**config.mk**
```make
export PLATFORM = ihp-sg13g2
export DESIGN_NAME = fir_decim_buffer
export DESIGN_NICKNAME = d
export VERILOG_FILES = /design/src/rtl/fir_pkg.sv /design/src/rtl/fir_sync_fifo.sv /design/src/rtl/fir_decim_buffer.sv
export SDC_FILE = /design/constraint.sdc
export NUM_CORES = 1
export LEC_CHECK = 0
export ABC_AREA = 1
export BUFFER_PORTS_ARGS = -buffer_cell sg13g2_buf_2
export CAP_MARGIN = 20
export CORE_MARGIN = 25
export CORE_UTILIZATION = 35
export CTS_BUF_LIST = sg13g2_buf_2 sg13g2_buf_4 sg13g2_buf_8
export CTS_CLUSTER_SIZE = 4
export DETAILED_ROUTE_END_ITERATION = 8
export GPL_TIMING_DRIVEN = 0
export SKIP_LAST_GASP = 1
export SLEW_MARGIN = 25
export SYNTH_ARGS = -nofsm -noshare
export SYNTH_HDL_FRONTEND = slang
export SYNTH_SLANG_ARGS = --single-unit
```
**constraint.sdc**
```tcl
create_clock -name clk -period 2.6 [get_ports clk]
set_clock_uncertainty 0.15 [all_clocks]
set_input_delay 0.52 -clock clk [delete_from_list [all_inputs] [get_ports clk]]
set_output_delay 0.52 -clock clk [all_outputs]
set_load 0.05 [all_outputs]
```
**src/rtl/fir_pkg.sv**
```systemverilog
// Shared definitions for the FIR filter and its downstream stages.
package fir_pkg;

   localparam int FIR_OUT_W  = 9;
   localparam int FIR_ORDER  = 4;
   // Samples still carrying pipeline-fill garbage after reset.
   localparam int FIR_WARMUP = FIR_ORDER + 1;

   typedef logic [FIR_OUT_W-1:0] fir_sample_t;

endpackage

```
**src/rtl/fir_sync_fifo.sv**
```systemverilog
// Synchronous FIFO with first-word fall-through head register.
module fir_sync_fifo import fir_pkg::*; #(
   parameter int DATA_W = FIR_OUT_W,
   parameter int DEPTH  = 8
) (
   input  logic                     clk,
   input  logic                     rst_n,
   input  logic                     i_push,
   input  logic [DATA_W-1:0]        i_din,
   input  logic                     i_pop,
   output logic [DATA_W-1:0]        o_dout,
   output logic [$clog2(DEPTH):0]   o_level,
   output logic                     o_full,
   output logic                     o_empty
);

   localparam int AW = $clog2(DEPTH);
   localparam int LW = AW + 1;

   logic [DATA_W-1:0] r_mem [DEPTH];
   logic [AW-1:0]     r_wr_ptr;
   logic [AW-1:0]     r_rd_ptr;
   logic [LW-1:0]     r_level;
   logic [DATA_W-1:0] r_dout;

   logic              w_pop;
   logic              w_push;
   logic              w_full;
   logic [AW-1:0]     w_rd_nxt;
   logic [LW-1:0]     w_level_nxt;
   logic [LW-1:0]     w_remain;

   assign w_full      = (r_level == LW'(DEPTH));
   assign w_pop       = i_pop && (r_level != '0);
   assign w_push      = i_push && (!w_full || w_pop);
   assign w_rd_nxt    = r_rd_ptr + AW'(w_pop);
   assign w_level_nxt = r_level + LW'(w_push) - LW'(w_pop);
   assign w_remain    = r_level - LW'(w_pop);

   always_ff @(posedge clk) begin
      if (w_push) r_mem[r_wr_ptr] <= i_din;
   end

   // Head register preloads the next oldest entry, or the incoming sample
   // when nothing older remains, so the output is valid one edge after a push.
   always_ff @(posedge clk or negedge rst_n) begin
      if (!rst_n) begin
         r_wr_ptr <= '0;
         r_rd_ptr <= '0;
         r_level  <= '0;
         r_dout   <= '0;
      end else begin
         if (w_push) r_wr_ptr <= r_wr_ptr + AW'(1);
         r_rd_ptr <= w_rd_nxt;
         r_level  <= w_level_nxt;
         if (w_level_nxt != '0) begin
            r_dout <= (w_remain == '0) ? i_din : r_mem[w_rd_nxt];
         end
      end
   end

   assign o_dout  = r_dout;
   assign o_level = r_level;
   assign o_full  = w_full;
   assign o_empty = (r_level == '0);

endmodule

```
**src/rtl/fir_decim_buffer.sv**
```systemverilog
// Post-FIR stage: drops warm-up samples, decimates by DECIM and buffers
// kept samples in a FIFO behind a valid/ready interface.
module fir_decim_buffer import fir_pkg::*; #(
   parameter int DATA_W = FIR_OUT_W,
   parameter int DECIM  = 2,
   parameter int DEPTH  = 8,
   parameter int WARMUP = FIR_WARMUP
) (
   input  logic                     clk,
   input  logic                     rst_n,
   input  logic [DATA_W-1:0]        in_data,
   input  logic                     sample_en,
   output logic [DATA_W-1:0]        out_data,
   output logic                     out_valid,
   input  logic                     out_ready,
   output logic [$clog2(DEPTH):0]   level,
   output logic                     overflow,
   input  logic                     clr_ovf
);

   localparam int WW = $clog2(WARMUP + 2);
   localparam int PW = (DECIM > 1) ? $clog2(DECIM) : 1;
   localparam logic [WW-1:0] WARM_END = WW'(WARMUP);
   localparam logic [PW-1:0] PH_LAST  = PW'(DECIM - 1);

   logic [WW-1:0] r_warm;
   logic [PW-1:0] r_phase;
   logic          r_overflow;

   logic          w_warm_done;
   logic          w_keep;
   logic          w_drop;
   logic          w_full;
   logic          w_empty;

   assign w_warm_done = (r_warm == WARM_END);
   assign w_keep      = sample_en && w_warm_done && (r_phase == '0);
   // A full FIFO still accepts the sample if the consumer pops this edge.
   assign w_drop      = w_keep && w_full && !(out_ready && !w_empty);

   always_ff @(posedge clk or negedge rst_n) begin
      if (!rst_n) begin
         r_warm     <= '0;
         r_phase    <= '0;
         r_overflow <= 1'b0;
      end else begin
         if (sample_en) begin
            if (!w_warm_done) begin
               r_warm <= r_warm + WW'(1);
            end else begin
               r_phase <= (r_phase == PH_LAST) ? '0 : r_phase + PW'(1);
            end
         end
         if (w_drop) begin
            r_overflow <= 1'b1;
         end else if (clr_ovf) begin
            r_overflow <= 1'b0;
         end
      end
   end

   fir_sync_fifo #(
      .DATA_W (DATA_W),
      .DEPTH  (DEPTH)
   ) u_fifo (
      .clk     (clk),
      .rst_n   (rst_n),
      .i_push  (w_keep),
      .i_din   (in_data),
      .i_pop   (out_ready),
      .o_dout  (out_data),
      .o_level (level),
      .o_full  (w_full),
      .o_empty (w_empty)
   );

   assign out_valid = ~w_empty;
   assign overflow  = r_overflow;

endmodule

```
* Word-level counts from Yosys, hierarchy flattened
Memory sizes are Yosys's and may differ from the RTL's. Index checks and enable logic that the tools add are counted.
Cells by class: muxes and demuxes 6, add/subtract/negate cells 7, equality and inequality tests 2, bitwise gates (word level) 3, reduce and logical (&&, ||, !) cells 18
Operators by type and width (count):
- $mux 9 | 1
- $logic_not 4->1 | 2
- $reduce_bool 4->1 | 2
- $sub 4x1->4 | 2
- $logic_and 1x1->1 | 7
- $add 3x1->3 const B | 2
- $mux 1 | 5
- $add 4x1->4 | 1
- $eq 4x4->1 const B | 1
- $reduce_and 2->1 | 2
- $add 3x1->3 | 1
- $eq 3x3->1 const B | 1
- $logic_not 1->1 | 3
- $not 1->1 | 3
- $reduce_bool 2->1 | 1
- $add 1x1->1 const B | 1
- $logic_or 1x1->1 | 1
Storage, ports and cells: memories kept 1, output and inout port bits 15, RAM bits 72, input port bits 14, register bits after elaboration 24, word-level logic and storage cells 44
Memory list:
- u_fifo.r_mem | depth 8, bits a word 9, rd ports 1, clocked after Yosys merged registers in 0, write ports 1, RTL line fir_sync_fifo.sv:20 | logic [DATA_W-1:0] r_mem [DEPTH];

* Longest topological paths before layout
Gate-level depths: netlist of run 1.
depth in word-level cells 7, mapped depth 14, mapped depth without buffers 13

* Modules after synthesis
Synthesis of run 1 repeated with hierarchy kept, for this count alone.
Unflattened totals: cells, all modules 635, area, all modules 9035.7 µm²
By module, submodules not included:
- fir_sync_fifo | times used 1, area an instance 8609.3 µm², cells an instance 610
- fir_decim_buffer | times used 1, area an instance 426.4 µm², cells an instance 25

* Worst setup path before layout of run 1
OpenSTA, ideal clock, no wires.
kind register to register, start point register u_fifo.r_level[1], in the netlist u_fifo.o_level[1], end point register u_fifo.r_dout[6], in the netlist u_fifo.o_dout[6], clock period less this slack 1927 ps, buffers on the path 2, data arrival time 1659 ps, setup time 118 ps, cell stages (with the launch flop) 15, slack 673 ps, cells stage by stage dfrbpq_1 > nor2_2 > nand3_1 > buf_4 > nand3_1 > xnor2_1 > nand2_2 > nand2_1 > nand2_1 > xnor2_1 > nor2_2 > buf_8 > nor2_2 > nand2_2 > nand2_2
On the way: cells in the longest elaborated chain, start to end 7, elaborated cells between the ends (all ways) 14, classes of those cells add/sub (4); eq/ne (1); mux (1); reduce/logical (7); memory (1)
Ends and longest elaborated chain:
- start, declared | RTL line fir_sync_fifo.sv:23 | logic [LW-1:0] r_level;
- start signal, assigned | RTL line fir_sync_fifo.sv:55 | r_level <= w_level_nxt;
- $eq 4x4->1 / $reduce_bool 4->1 (equally long branches) | RTL line fir_sync_fifo.sv:33, fir_sync_fifo.sv:34
- $logic_not 1->1 / $logic_and 1x1->1 (equally long branches) | RTL line fir_sync_fifo.sv:35, fir_sync_fifo.sv:34
- $logic_or 1x1->1 | RTL line fir_sync_fifo.sv:35 | assign w_push = i_push && (!w_full || w_pop);
- $logic_and 1x1->1 | RTL line fir_sync_fifo.sv:35
- $add 4x1->4 | RTL line fir_sync_fifo.sv:37 | assign w_level_nxt = r_level + LW'(w_push) - LW'(w_pop);
- $sub 4x1->4 * | RTL line fir_sync_fifo.sv:37
- via u_fifo.w_level_nxt[3] | RTL line fir_sync_fifo.sv:30 | logic [LW-1:0] w_level_nxt;
- $reduce_bool 4->1 * | RTL line fir_sync_fifo.sv:56 | if (w_level_nxt != '0) begin
- end signal, assigned | RTL line fir_sync_fifo.sv:57 | r_dout <= (w_remain == '0) ? i_din : r_mem[w_rd_nxt];
- end, declared | RTL line fir_sync_fifo.sv:24 | logic [DATA_W-1:0] r_dout;
Mark *: on every way through the listed nets, which the timed path passes. The rest lies on a longest branch. A chain may end at the register's enable or synchronous reset.

* Final worst setup path of run 1
start point register u_fifo.r_level[1], in the netlist u_fifo.o_level[1], end point register u_fifo.r_dout[8], in the netlist u_fifo.o_dout[8]
On the way: cells in the longest elaborated chain, start to end 7, elaborated cells between the ends (all ways) 14, classes of those cells add/sub (4); eq/ne (1); mux (1); reduce/logical (7); memory (1)
Ends and longest elaborated chain (RTL line):
- $eq 4x4->1 / $reduce_bool 4->1 (equally long branches) | fir_sync_fifo.sv:33, fir_sync_fifo.sv:34
- $logic_not 1->1 / $logic_and 1x1->1 (equally long branches) | fir_sync_fifo.sv:35, fir_sync_fifo.sv:34
- $logic_or 1x1->1 | fir_sync_fifo.sv:35
- $logic_and 1x1->1 | fir_sync_fifo.sv:35
- $add 4x1->4 | fir_sync_fifo.sv:37
- $sub 4x1->4 | fir_sync_fifo.sv:37
- $reduce_bool 4->1 | fir_sync_fifo.sv:56
Parallel ways exist; a longest one is shown, timed or not.

==> run metrics, run 1 <==
Syn. warnings=1; CTS tree=built; total chip power=0.00561 W; final setup fails=0; P&R area growth vs syn=16.0%; Starting Density=35.5%; Routed wire per std cell=24.6 µm; PortBufs=24; Metal3 wire length=8220 µm; Final nets=740; Ports=29; n_taps=0; first-pass GRT wire length=27500 µm; All-Layer GR Usage=5.82%; RSZ-0062 raised after global routing=no; drt first-iter violations=237; fin area=10000 µm²; Power Dens Cells=561 nW/µm²; num rows=41; Req. time, crit path=2560 ps; grt ovf=0; Placed Area=9600 µm²; Total Neg Setup Slack=0 ps; Final Hold Viols=0; Pins Over Slew Limit=0; Critical Path AT=2320 ps; height of the die=207 µm; Placer Congestion=0.508; fillers=1516; CTS resizes=0; largest net degree at the start of global routing=17; antenna violations before repair=0; Max clock buf depth=2; layout cell share with drive strength beyond 1=9.25%; startpoint types=register; WS Path Type=register to register; CTS H-Tree Depth=4; failing checks=max-fanout violations; maxcap violations=0; CTS Sinks=96; Peak VDD IR=10.0 mV; Core Util, Final=41.2%; CTS Root Cell=buf_8; Die ar.=42800 µm²; Metal4 wire length=872 µm; leading area contributor after synthesis=dfrbpq_1; busiest grt layer=Metal2; pins over their fanout limit=1; register area share after synthesis=54.6%; HP Class=register to register; Leak Pwr=931 nW; DRC=0; Yosys top cell area share=54.6%; vias in the first global route=4046; Clock Latency Late Sink=230 ps; Worst Slack Setup Final=243 ps; hold buffer count at cts=0; ANT nets after route=0; ANT cells=0; Distinct cells, synth=24; Metal3 usage=9.42%; Area contributors post-synth=dfrbpq_1 55%, nand2_1 11%, nand3_1 6.5%, o21ai_1 6.1%, inv_1 4.0%; via count=4016; Mapped Avg Cell Area=14.9 µm²; Final Cycle Share=90.7%; vias per cell=5.55; minimum clock period=2360 ps; Detailed Route WL=17800 µm; Initial DRT Pass Iterations=4; Post-Syn Instances=578; flops & latches, synth=96; Metal2 WL=8750 µm; status=complete, but fails checks; Mapped Area=8620 µm²; GR Util Metal4=0.0104%; measured slew at the worst slew-check pin=285 ps; CP Capture Type=register; Placement Setup Slack=120 ps; Die Span X=207 µm; CP Max Fanout=8; setup bufs post-CTS=0; Rel. slew slack=88.7%; grt Metal2 use=14.4%; clk slew on worst S/H paths=30 ps; CTS Buf Count=17; Detail Placement HPWL=13800 µm; Achievable Freq=424 MHz; core area=24300 µm²
worst paths after layout:
kind	from	end	slack (ps)	depth (start not counted)
worst min register to register	r_warm[2]	r_warm[2]	140	1
worst max-delay path	u_fifo.o_level[1]	u_fifo.o_dout[8]	240	16
worst min-delay path	r_warm[2]	r_warm[2]	140	1
max in group asynchronous	rst_n	r_warm[1]	1500	3
worst max register to register	u_fifo.o_level[1]	u_fifo.o_dout[8]	240	16
min in group asynchronous	rst_n	u_fifo.o_dout[6]	450	2
Yosys cell counts:
| cell type | number |
|---|---|
| buf_2 | 3 |
| dfrbpq_1 | 96 |
| nor2_1 | 38 |
| nand4_1 | 2 |
| inv_2 | 1 |
| xor2_1 | 1 |
| nand2_1 | 134 |
| nand2_2 | 5 |
| nand3_1 | 62 |
| nor2b_1 | 2 |
| nor3_2 | 1 |
| a21oi_1 | 34 |
| tiehi | 1 |
| inv_1 | 64 |
| nand2b_1 | 8 |
| o21ai_1 | 58 |
| a21oi_2 | 6 |
| a21o_1 | 1 |
| nor3_1 | 12 |
| nor2_2 | 8 |
| buf_8 | 1 |
| xnor2_1 | 9 |
| buf_4 | 1 |
| buf_1 | 30 |
power by group:
part / switching [W] / internal [W] / total [W]
logic: 0.00122 / 0.000636 / 0.00185
clock network: 0.000359 / 0.000476 / 0.000835
registers: 0.000163 / 0.00276 / 0.00292
total: 0.00174 / 0.00387 / 0.00561
cell usage in the layout (no fill, tap or decap), drive strengths merged:
| master | Yosys | layout |
|---|---|---|
| xnor2 | 9 | 9 |
| inv | 65 | 65 |
| buf | 35 | 110 |
| o21ai | 58 | 58 |
| nand3 | 62 | 62 |
| nor2 | 46 | 46 |
| nand2b | 8 | 8 |
| a21o | 1 | 1 |
| nand4 | 2 | 2 |
| xor2 | 1 | 1 |
| nand2 | 139 | 139 |
| tiehi | 1 | 72 |
| a21oi | 40 | 40 |
| dfrbpq | 96 | 96 |
| nor2b | 2 | 2 |
| nor3 | 13 | 13 |
metal layers:
layer / part of all wire [%] / vias up
Metal1: - / 2142
Metal2: 49 / 1777
Metal3: 46 / 97
Metal4: 4.9 / 0
Metal5: 0 / -
metrics by stage:
step / hold slack [ps] / instances
6_report: 135 / 724
2_1_floorplan: 110 / 649
5_1_grt: 151 / 724
4_1_cts: 142 / 724
3_3_place_gp: 127 / 673
3_5_place_dp: 131 / 707
critical path, cell delays in order, from the launching register on:
cell and delay (ps):
dfrbpq_1 250, nor2_2 80, nand3_1 50, buf_4 100, nand3_1 110, nor2_1 110, nand2_1 170, nand2_1 90
buf_2 110, buf_1 180, buf_2 140, buf_1 200, nand2_1 90, nand3_1 60, nand3_1 180, nand3_1 110
a21oi_2 60
sequential cells by signal (all words and copies together), names as in the netlist:
signal and cells:
u_fifo.r_rd_ptr 3, overflow 1, r_warm 3, u_fifo.o_dout 9
r_phase 1, u_fifo.r_wr_ptr 3, u_fifo.r_mem 72, u_fifo.o_level 4
cell families (layout without fill, tap and decap cells):
logic type             count (synthesis)  after routing  synth area share, %
AO/OA/AOI/OAI                         99             99                 10.8
XOR/XNOR                              10             10                 1.68
buffers and inverters                100            175                 7.41
flip-flops                            96             96                 54.6
other                                  1             72               0.0842
AND/OR/NAND/NOR                      272            272                 25.4
area by class of cell:
| class | count | area (µm²) | area share [%] |
|---|---|---|---|
| inverters | 65 | 356 | 3.56 |
| tie cells | 72 | 523 | 5.23 |
| flip-flops and latches | 96 | 4700 | 47.0 |
| repair buffers | 58 | 464 | 4.65 |
| multi-input cells | 381 | 3270 | 32.7 |
| clock buffers | 17 | 401 | 4.01 |
| plain buffers | 35 | 283 | 2.83 |
Note: power is estimated with default switching activity, not from simulation.
==> inputs of run 2 (changes only) <==
--- a/config.mk
+++ b/config.mk
@@ -6,7 +6,7 @@
 export NUM_CORES = 1
 export LEC_CHECK = 0
 export ABC_AREA = 1
-export BUFFER_PORTS_ARGS = -buffer_cell sg13g2_buf_2
+export BUFFER_PORTS_ARGS = -buffer_cell sg13g2_buf_4
 export CAP_MARGIN = 20
 export CORE_MARGIN = 25
 export CORE_UTILIZATION = 35
==> run metrics, run 2 (same netlist as run 1, synthesis figures left out) <==
startpoint types=register; Die ar.=42800 µm² (unchanged); Final Hold Viols=0 (unchanged); WS Path Type=register to register; Placer Congestion=0.511 (+0.57%); Hold Path Cell Cnt=1 (unchanged); Hold Path End=r_warm[2]; Placed Area=9740 µm² (+1.4%); grt ovf=0 (unchanged); core area=24300 µm² (unchanged); Initial DRT Pass Iterations=5 (+1); Sw Ratio=31.0% (about the same); Max clock buf depth=2 (unchanged); RSZ-0062 raised after global routing=no; most used cell, CP=nand3_1; Reg power frac=51.5% (-0.6 points); final setup fails=0 (unchanged); n_taps=0 (unchanged); ANT cells=0 (unchanged); CTS tree=built; drt first-iter violations=235 (-0.84%); FF-to-FF Start=u_fifo.o_level[1]; HP Class=register to register; Cell Count, Final, Fillers Out=725 (+0.14%); Power Dens Cells=560 nW/µm² (-0.16%); CTS Sinks=96 (unchanged); commonest non-fill, non-tap cell in the layout=nand2_1; first-pass GRT wire length=28000 µm (+2.0%); maxcap violations=0 (unchanged); worst path cell trace=nor2_2 -> nand3_1 -> buf_4 -> nand3_1 -> nor2_1 -> nand2_1 -> nand2_1 -> buf_2 -> buf_1 -> buf_2 -> buf_1 -> nand2_1 -> nand3_1 -> nand3_1 -> nand3_1 -> a21oi_2; clk slew on worst S/H paths=30 ps (about the same); num rows=41 (unchanged); clock power share=14.7% (-0.2 points); ANT nets after route=0 (unchanged); Detailed Route WL=18200 µm (+2.0%); vias per cell=5.63 (+1.5%); Final nets=741 (+0.14%); commonest cells after routing, fill and taps aside=134 x nand2_1, 96 x dfrbpq_1, 72 x tiehi; Starting Density=35.5% (unchanged); CTS Buf Count=17 (unchanged); R2R Setup Slk=310 ps (+70 ps); Reg2Reg Depth=16 (unchanged); Clock Latency Late Sink=230 ps (about the same); Detail Placement HPWL=14000 µm (+1.5%); largest net degree at the start of global routing=17 (unchanged); slowest CP cell=dfrbpq_1; Rel. slew slack=88.6% (about the same); Leak Pwr=924 nW (-0.85%); CTS H-Tree Depth=4 (unchanged); Total Neg Setup Slack=0 ps (unchanged); CP Max Fanout=8 (unchanged); CP Capture Type=register; Critical Path AT=2250 ps (-70 ps); minimum clock period=2290 ps (-69.6 ps); fin area=10100 µm² (+1.4%); Biggest register=u_fifo.r_mem; Peak VDD IR=8.28 mV (-17%); All-Layer GR Usage=5.91% (+0.098 points); layout cell share with drive strength beyond 1=9.38% (+0.13 points); height of the die=207 µm (unchanged); measured slew at the worst slew-check pin=285 ps (+0.674 ps); CTS Root Cell=buf_8; slowest cell delay on critical path=250 ps (about the same); max reg flops=72 (unchanged); pins over their fanout limit=1 (unchanged); Sw Pwr=0.00176 W (+1.2%); vias in the first global route=4056 (+0.25%); Final Cycle Share=88.0% (-2.7 points); Pins Over Slew Limit=0 (unchanged); Ports=29 (unchanged); Die Span X=207 µm (unchanged); Achievable Freq=437 MHz (+3.0%); DRC=0 (unchanged); failing checks=max-fanout violations; Comb pwr share=33.8% (+0.8 points); internal cell power=0.00392 W (+1.2%); antenna violations before repair=0 (unchanged); via count=4081 (+1.6%); Req. time, crit path=2560 ps (about the same); status=complete, but fails checks; dpl cells=708 (+0.14%); Routed wire per std cell=25.1 µm (+1.8%); P&R area growth vs syn=17.6%; worst hold start=r_warm[2]; hold buffer count at cts=0 (unchanged); RR Endpoint=u_fifo.o_dout[5]; PortBufs=24 (unchanged)
-- run 2: layer usage --
| metal | global-route usage [%] | vias up | routed length, µm |
|---|---|---|---|
| Metal1 | - | 2151 | - |
| Metal2 | 14.5 | 1824 | 8920 |
| Metal3 | 9.52 | 104 | 8420 |
| Metal4 | 0.208 | 2 | 842 |
| Metal5 | 0 | - | 7 |
-- run 2: cell type report --
cell class / count / area [µm²]
Fill cell: 1526 / 14100
Sequential cell: 96 / 4700
Multi-Input combinational cell: 381 / 3270
Timing Repair Buffer: 59 / 604
Tie cell: 72 / 523
Clock buffer: 17 / 401
Inverter: 65 / 356
Buffer: 35 / 283
-- run 2: what timing repair did --
item,4_1_cts,5_1_grt
resized for setup,0,1
setup buffers,0,0
endpoints found under the setup margin,0,1
-- run 2: worst max-delay path by stage --
stage                            startpoint                  to  slack (ps)  cells after the start
after floorplan           u_fifo.o_level[1]    u_fifo.o_dout[6]         670                     14
after global placement            sample_en  u_fifo.r_mem[6][5]         390                     11
after detailed placement          out_ready    u_fifo.o_dout[8]         140                     14
after CTS                 u_fifo.o_level[1]    u_fifo.o_dout[8]         230                     16
after global routing      u_fifo.o_level[1]    u_fifo.o_dout[2]          10                     16
final                     u_fifo.o_level[1]    u_fifo.o_dout[5]         310                     16
-- run 2: stage by stage --
step | setup WS, ps | hold slack (ps) | util, % | power [W]
after global routing | 12.2 | 152 | 41.8 | 0.00601
final | 312 | 131 | 41.8 | 0.00568
after detailed placement | 135 | 127 | 40.1 | 0.00485
after global placement | 388 | 120 | 39.1 | 0.00475
after floorplan | 673 | 110 | - | 0.00418
after CTS | 235 | 137 | 41.8 | 0.00570
-- run 2: power groups by stage --
stage          registers, W  clock network (W)  logic (W)
2_1_floorplan       0.00306                  0    0.00112
3_3_place_gp        0.00294                  0    0.00181
3_5_place_dp        0.00294                  0    0.00191
4_1_cts             0.00293           0.000853    0.00192
5_1_grt             0.00296           0.000907    0.00214
6_report            0.00292           0.000834    0.00192
-- run 2: worst max-delay path, delay by kind of cell (launching register included) --
family	cells	cell delay, ps
AOI/OAI and AO/OA	1	60
DFF	1	250
buffers and inverters	5	700
and+or+nand+nor	10	990
==> inputs of run 3 (changes only) <==
==> constraint.sdc (replaced) <==
create_clock -name clk -period 1.85 [get_ports clk]
set_clock_uncertainty 0.15 [all_clocks]
set_input_delay 0.37 -clock clk [delete_from_list [all_inputs] [get_ports clk]]
set_output_delay 0.37 -clock clk [all_outputs]
set_load 0.05 [all_outputs]
==> run metrics, run 3 (same netlist as run 1, synthesis figures left out) <==
status=complete, but fails checks; failing checks=max-fanout violations; final setup fails=0 (unchanged); Achievable Freq=570 MHz (+30%); clock power share=15.5% (+0.8 points); core area=24300 µm² (unchanged); Metal3 usage=9.60% (+0.081 points); Initial DRT Pass Iterations=4 (-1); Power Dens Cells=795 nW/µm² (+42%); Routed wire per std cell=24.7 µm (-1.7%); Placer Congestion=0.556 (+8.8%); CTS H-Tree Depth=4 (unchanged); ANT nets after route=0 (unchanged); HP Class=register to register; Metal2 WL=9290 µm (+4.2%); Detailed Route WL=19000 µm (+4.4%); measured slew at the worst slew-check pin=266 ps (-19.1 ps); fin area=10900 µm² (+7.4%); clk slew on worst S/H paths=30 ps (about the same); Multi-input gate area=3350 µm² (+2.5%); Biggest register=u_fifo.r_mem; antenna violations before repair=0 (unchanged); maxcap violations=0 (unchanged); layout cell share with drive strength beyond 1=18.8% (+9.5 points); All-Layer GR Usage=6.05% (+0.13 points); Peak VDD IR=18.2 mV (+120%); hold buffer count at cts=0 (unchanged); P&R area growth vs syn=26.3%; internal cell power=0.00603 W (+54%); startpoint types=register; vias in the first global route=4271 (+5.3%); Starting Density=35.5% (unchanged); Ports=29 (unchanged); DRC=0 (unchanged); WS Path Type=register to register; Req. time, crit path=1810 ps (-750 ps); Metal3 wire length=8320 µm (-1.2%); busiest grt layer=Metal2; CTS tree=built; PortBufs=24 (unchanged); height of the die=207 µm (unchanged); Total Neg Setup Slack=0 ps (unchanged); CTS Buf Count=17 (unchanged); num rows=41 (unchanged); Placed Area=9740 µm² (about the same); grt Metal2 use=14.8% (+0.28 points); Critical Path AT=1710 ps (-540 ps); CP Capture Type=register; Sw Ratio=30.2% (-0.76 points); commonest cells after routing, fill and taps aside=124 x nand2_1, 90 x dfrbpq_1, 72 x tiehi; Final nets=772 (+4.2%); Rel. slew slack=89.4% (+0.76 points); Metal4 wire length=1370 µm (+62%); fillers=1473 (-3.5%); Die Span X=207 µm (unchanged); max reg flops=72 (unchanged); Hold Slack=129 ps (-1.58 ps); vias per cell=5.54 (-1.7%); Final Hold Viols=0 (unchanged); drt first-iter violations=263 (+12%); pins over their fanout limit=1 (unchanged); CTS Sinks=96 (unchanged); Max clock buf depth=2 (unchanged); CTS Root Cell=buf_8; Final Cycle Share=94.8% (+6.8 points); Clock Latency Late Sink=240 ps (about the same); GR Util Metal4=0.427% (+0.22 points); RSZ-0062 raised after global routing=yes; Pins Over Slew Limit=0 (unchanged); ANT cells=0 (unchanged); via count=4262 (+4.4%); commonest non-fill, non-tap cell in the layout=nand2_1; largest net degree at the start of global routing=17 (unchanged); Comb pwr share=36.7% (+2.9 points); minimum clock period=1750 ps (-534 ps); Leak Pwr=897 nW (-2.9%); CP Max Fanout=8 (unchanged); grt ovf=0 (unchanged); Detail Placement HPWL=14100 µm (+1.0%); Storage cell area=4710 µm² (+0.23%); Die ar.=42800 µm² (unchanged); Reg power frac=47.7% (-3.8 points); n_taps=0 (unchanged); Sw Pwr=0.00261 W (+49%); first-pass GRT wire length=28500 µm (+1.7%)
## run 3: final timing paths
check,from,end,slack (ps),depth (start not counted)
setup / recovery,u_fifo.o_level[2],u_fifo.o_dout[1],100,16
min in group asynchronous,rst_n,u_fifo.r_rd_ptr[0],330,2
setup reg to reg,u_fifo.o_level[2],u_fifo.o_dout[1],100,16
max in group asynchronous,rst_n,u_fifo.o_dout[1],730,4
hold reg to reg,r_warm[2],r_warm[2],130,1
hold / removal,r_warm[2],r_warm[2],130,1
## run 3: layout make-up
class	instances	share of cell area [%]
Sequential cell	96	43.3
Timing Repair Buffer	90	9.70
Buffer	35	3.25
Tie cell	72	4.80
Multi-Input combinational cell	381	30.8
Inverter	65	3.30
Clock buffer	31	4.85
## run 3: metal layers
metal   vias up  part of all wire (%)
Metal1     2230                     -
Metal2     1897                    49
Metal3      135                    44
Metal4        0                   7.2
Metal5        -                     0
## run 3: metrics by stage
step	total power, W	worst slack [ps]	cells	utilization [%]
6_report	0.00865	96.4	770	44.9
5_1_grt	0.00912	-44.5	770	44.9
4_1_cts	0.00834	-5.22	754	43.5
3_5_place_dp	0.00679	-430	708	40.2
3_3_place_gp	0.00665	-159	673	39.1
2_1_floorplan	0.00589	36.7	649	-
## run 3: critical path, stage by stage, from the launching register on
cell	delay, ps
dfrbpq_2	210
nor2_2	50
nand3_1	40
buf_4	100
nand3_1	140
nor2_2	110
nand2_2	70
nand2_2	50
buf_8	80
buf_8	70
buf_8	70
buf_8	80
nand2_1	50
nand3_1	50
nand3_1	140
nand3_1	110
a21oi_2	60
## run 3: power by group through the flow
stage | Combinational (W) | Sequential, W | Clock [W]
after floorplan | 0.00158 | 0.00431 | 0
after global placement | 0.00251 | 0.00414 | 0
after detailed placement | 0.00264 | 0.00416 | 0
after CTS | 0.00284 | 0.00413 | 0.00137
after global routing | 0.00349 | 0.00418 | 0.00145
final | 0.00318 | 0.00413 | 0.00134
## run 3: repair_timing
item,CTS,global route
setup buffers,15,16
pin swaps,14,14
endpoints found under the setup margin,65,65
endpoints found under the hold margin,0,0
gates cloned,0,0
resized for setup,41,49
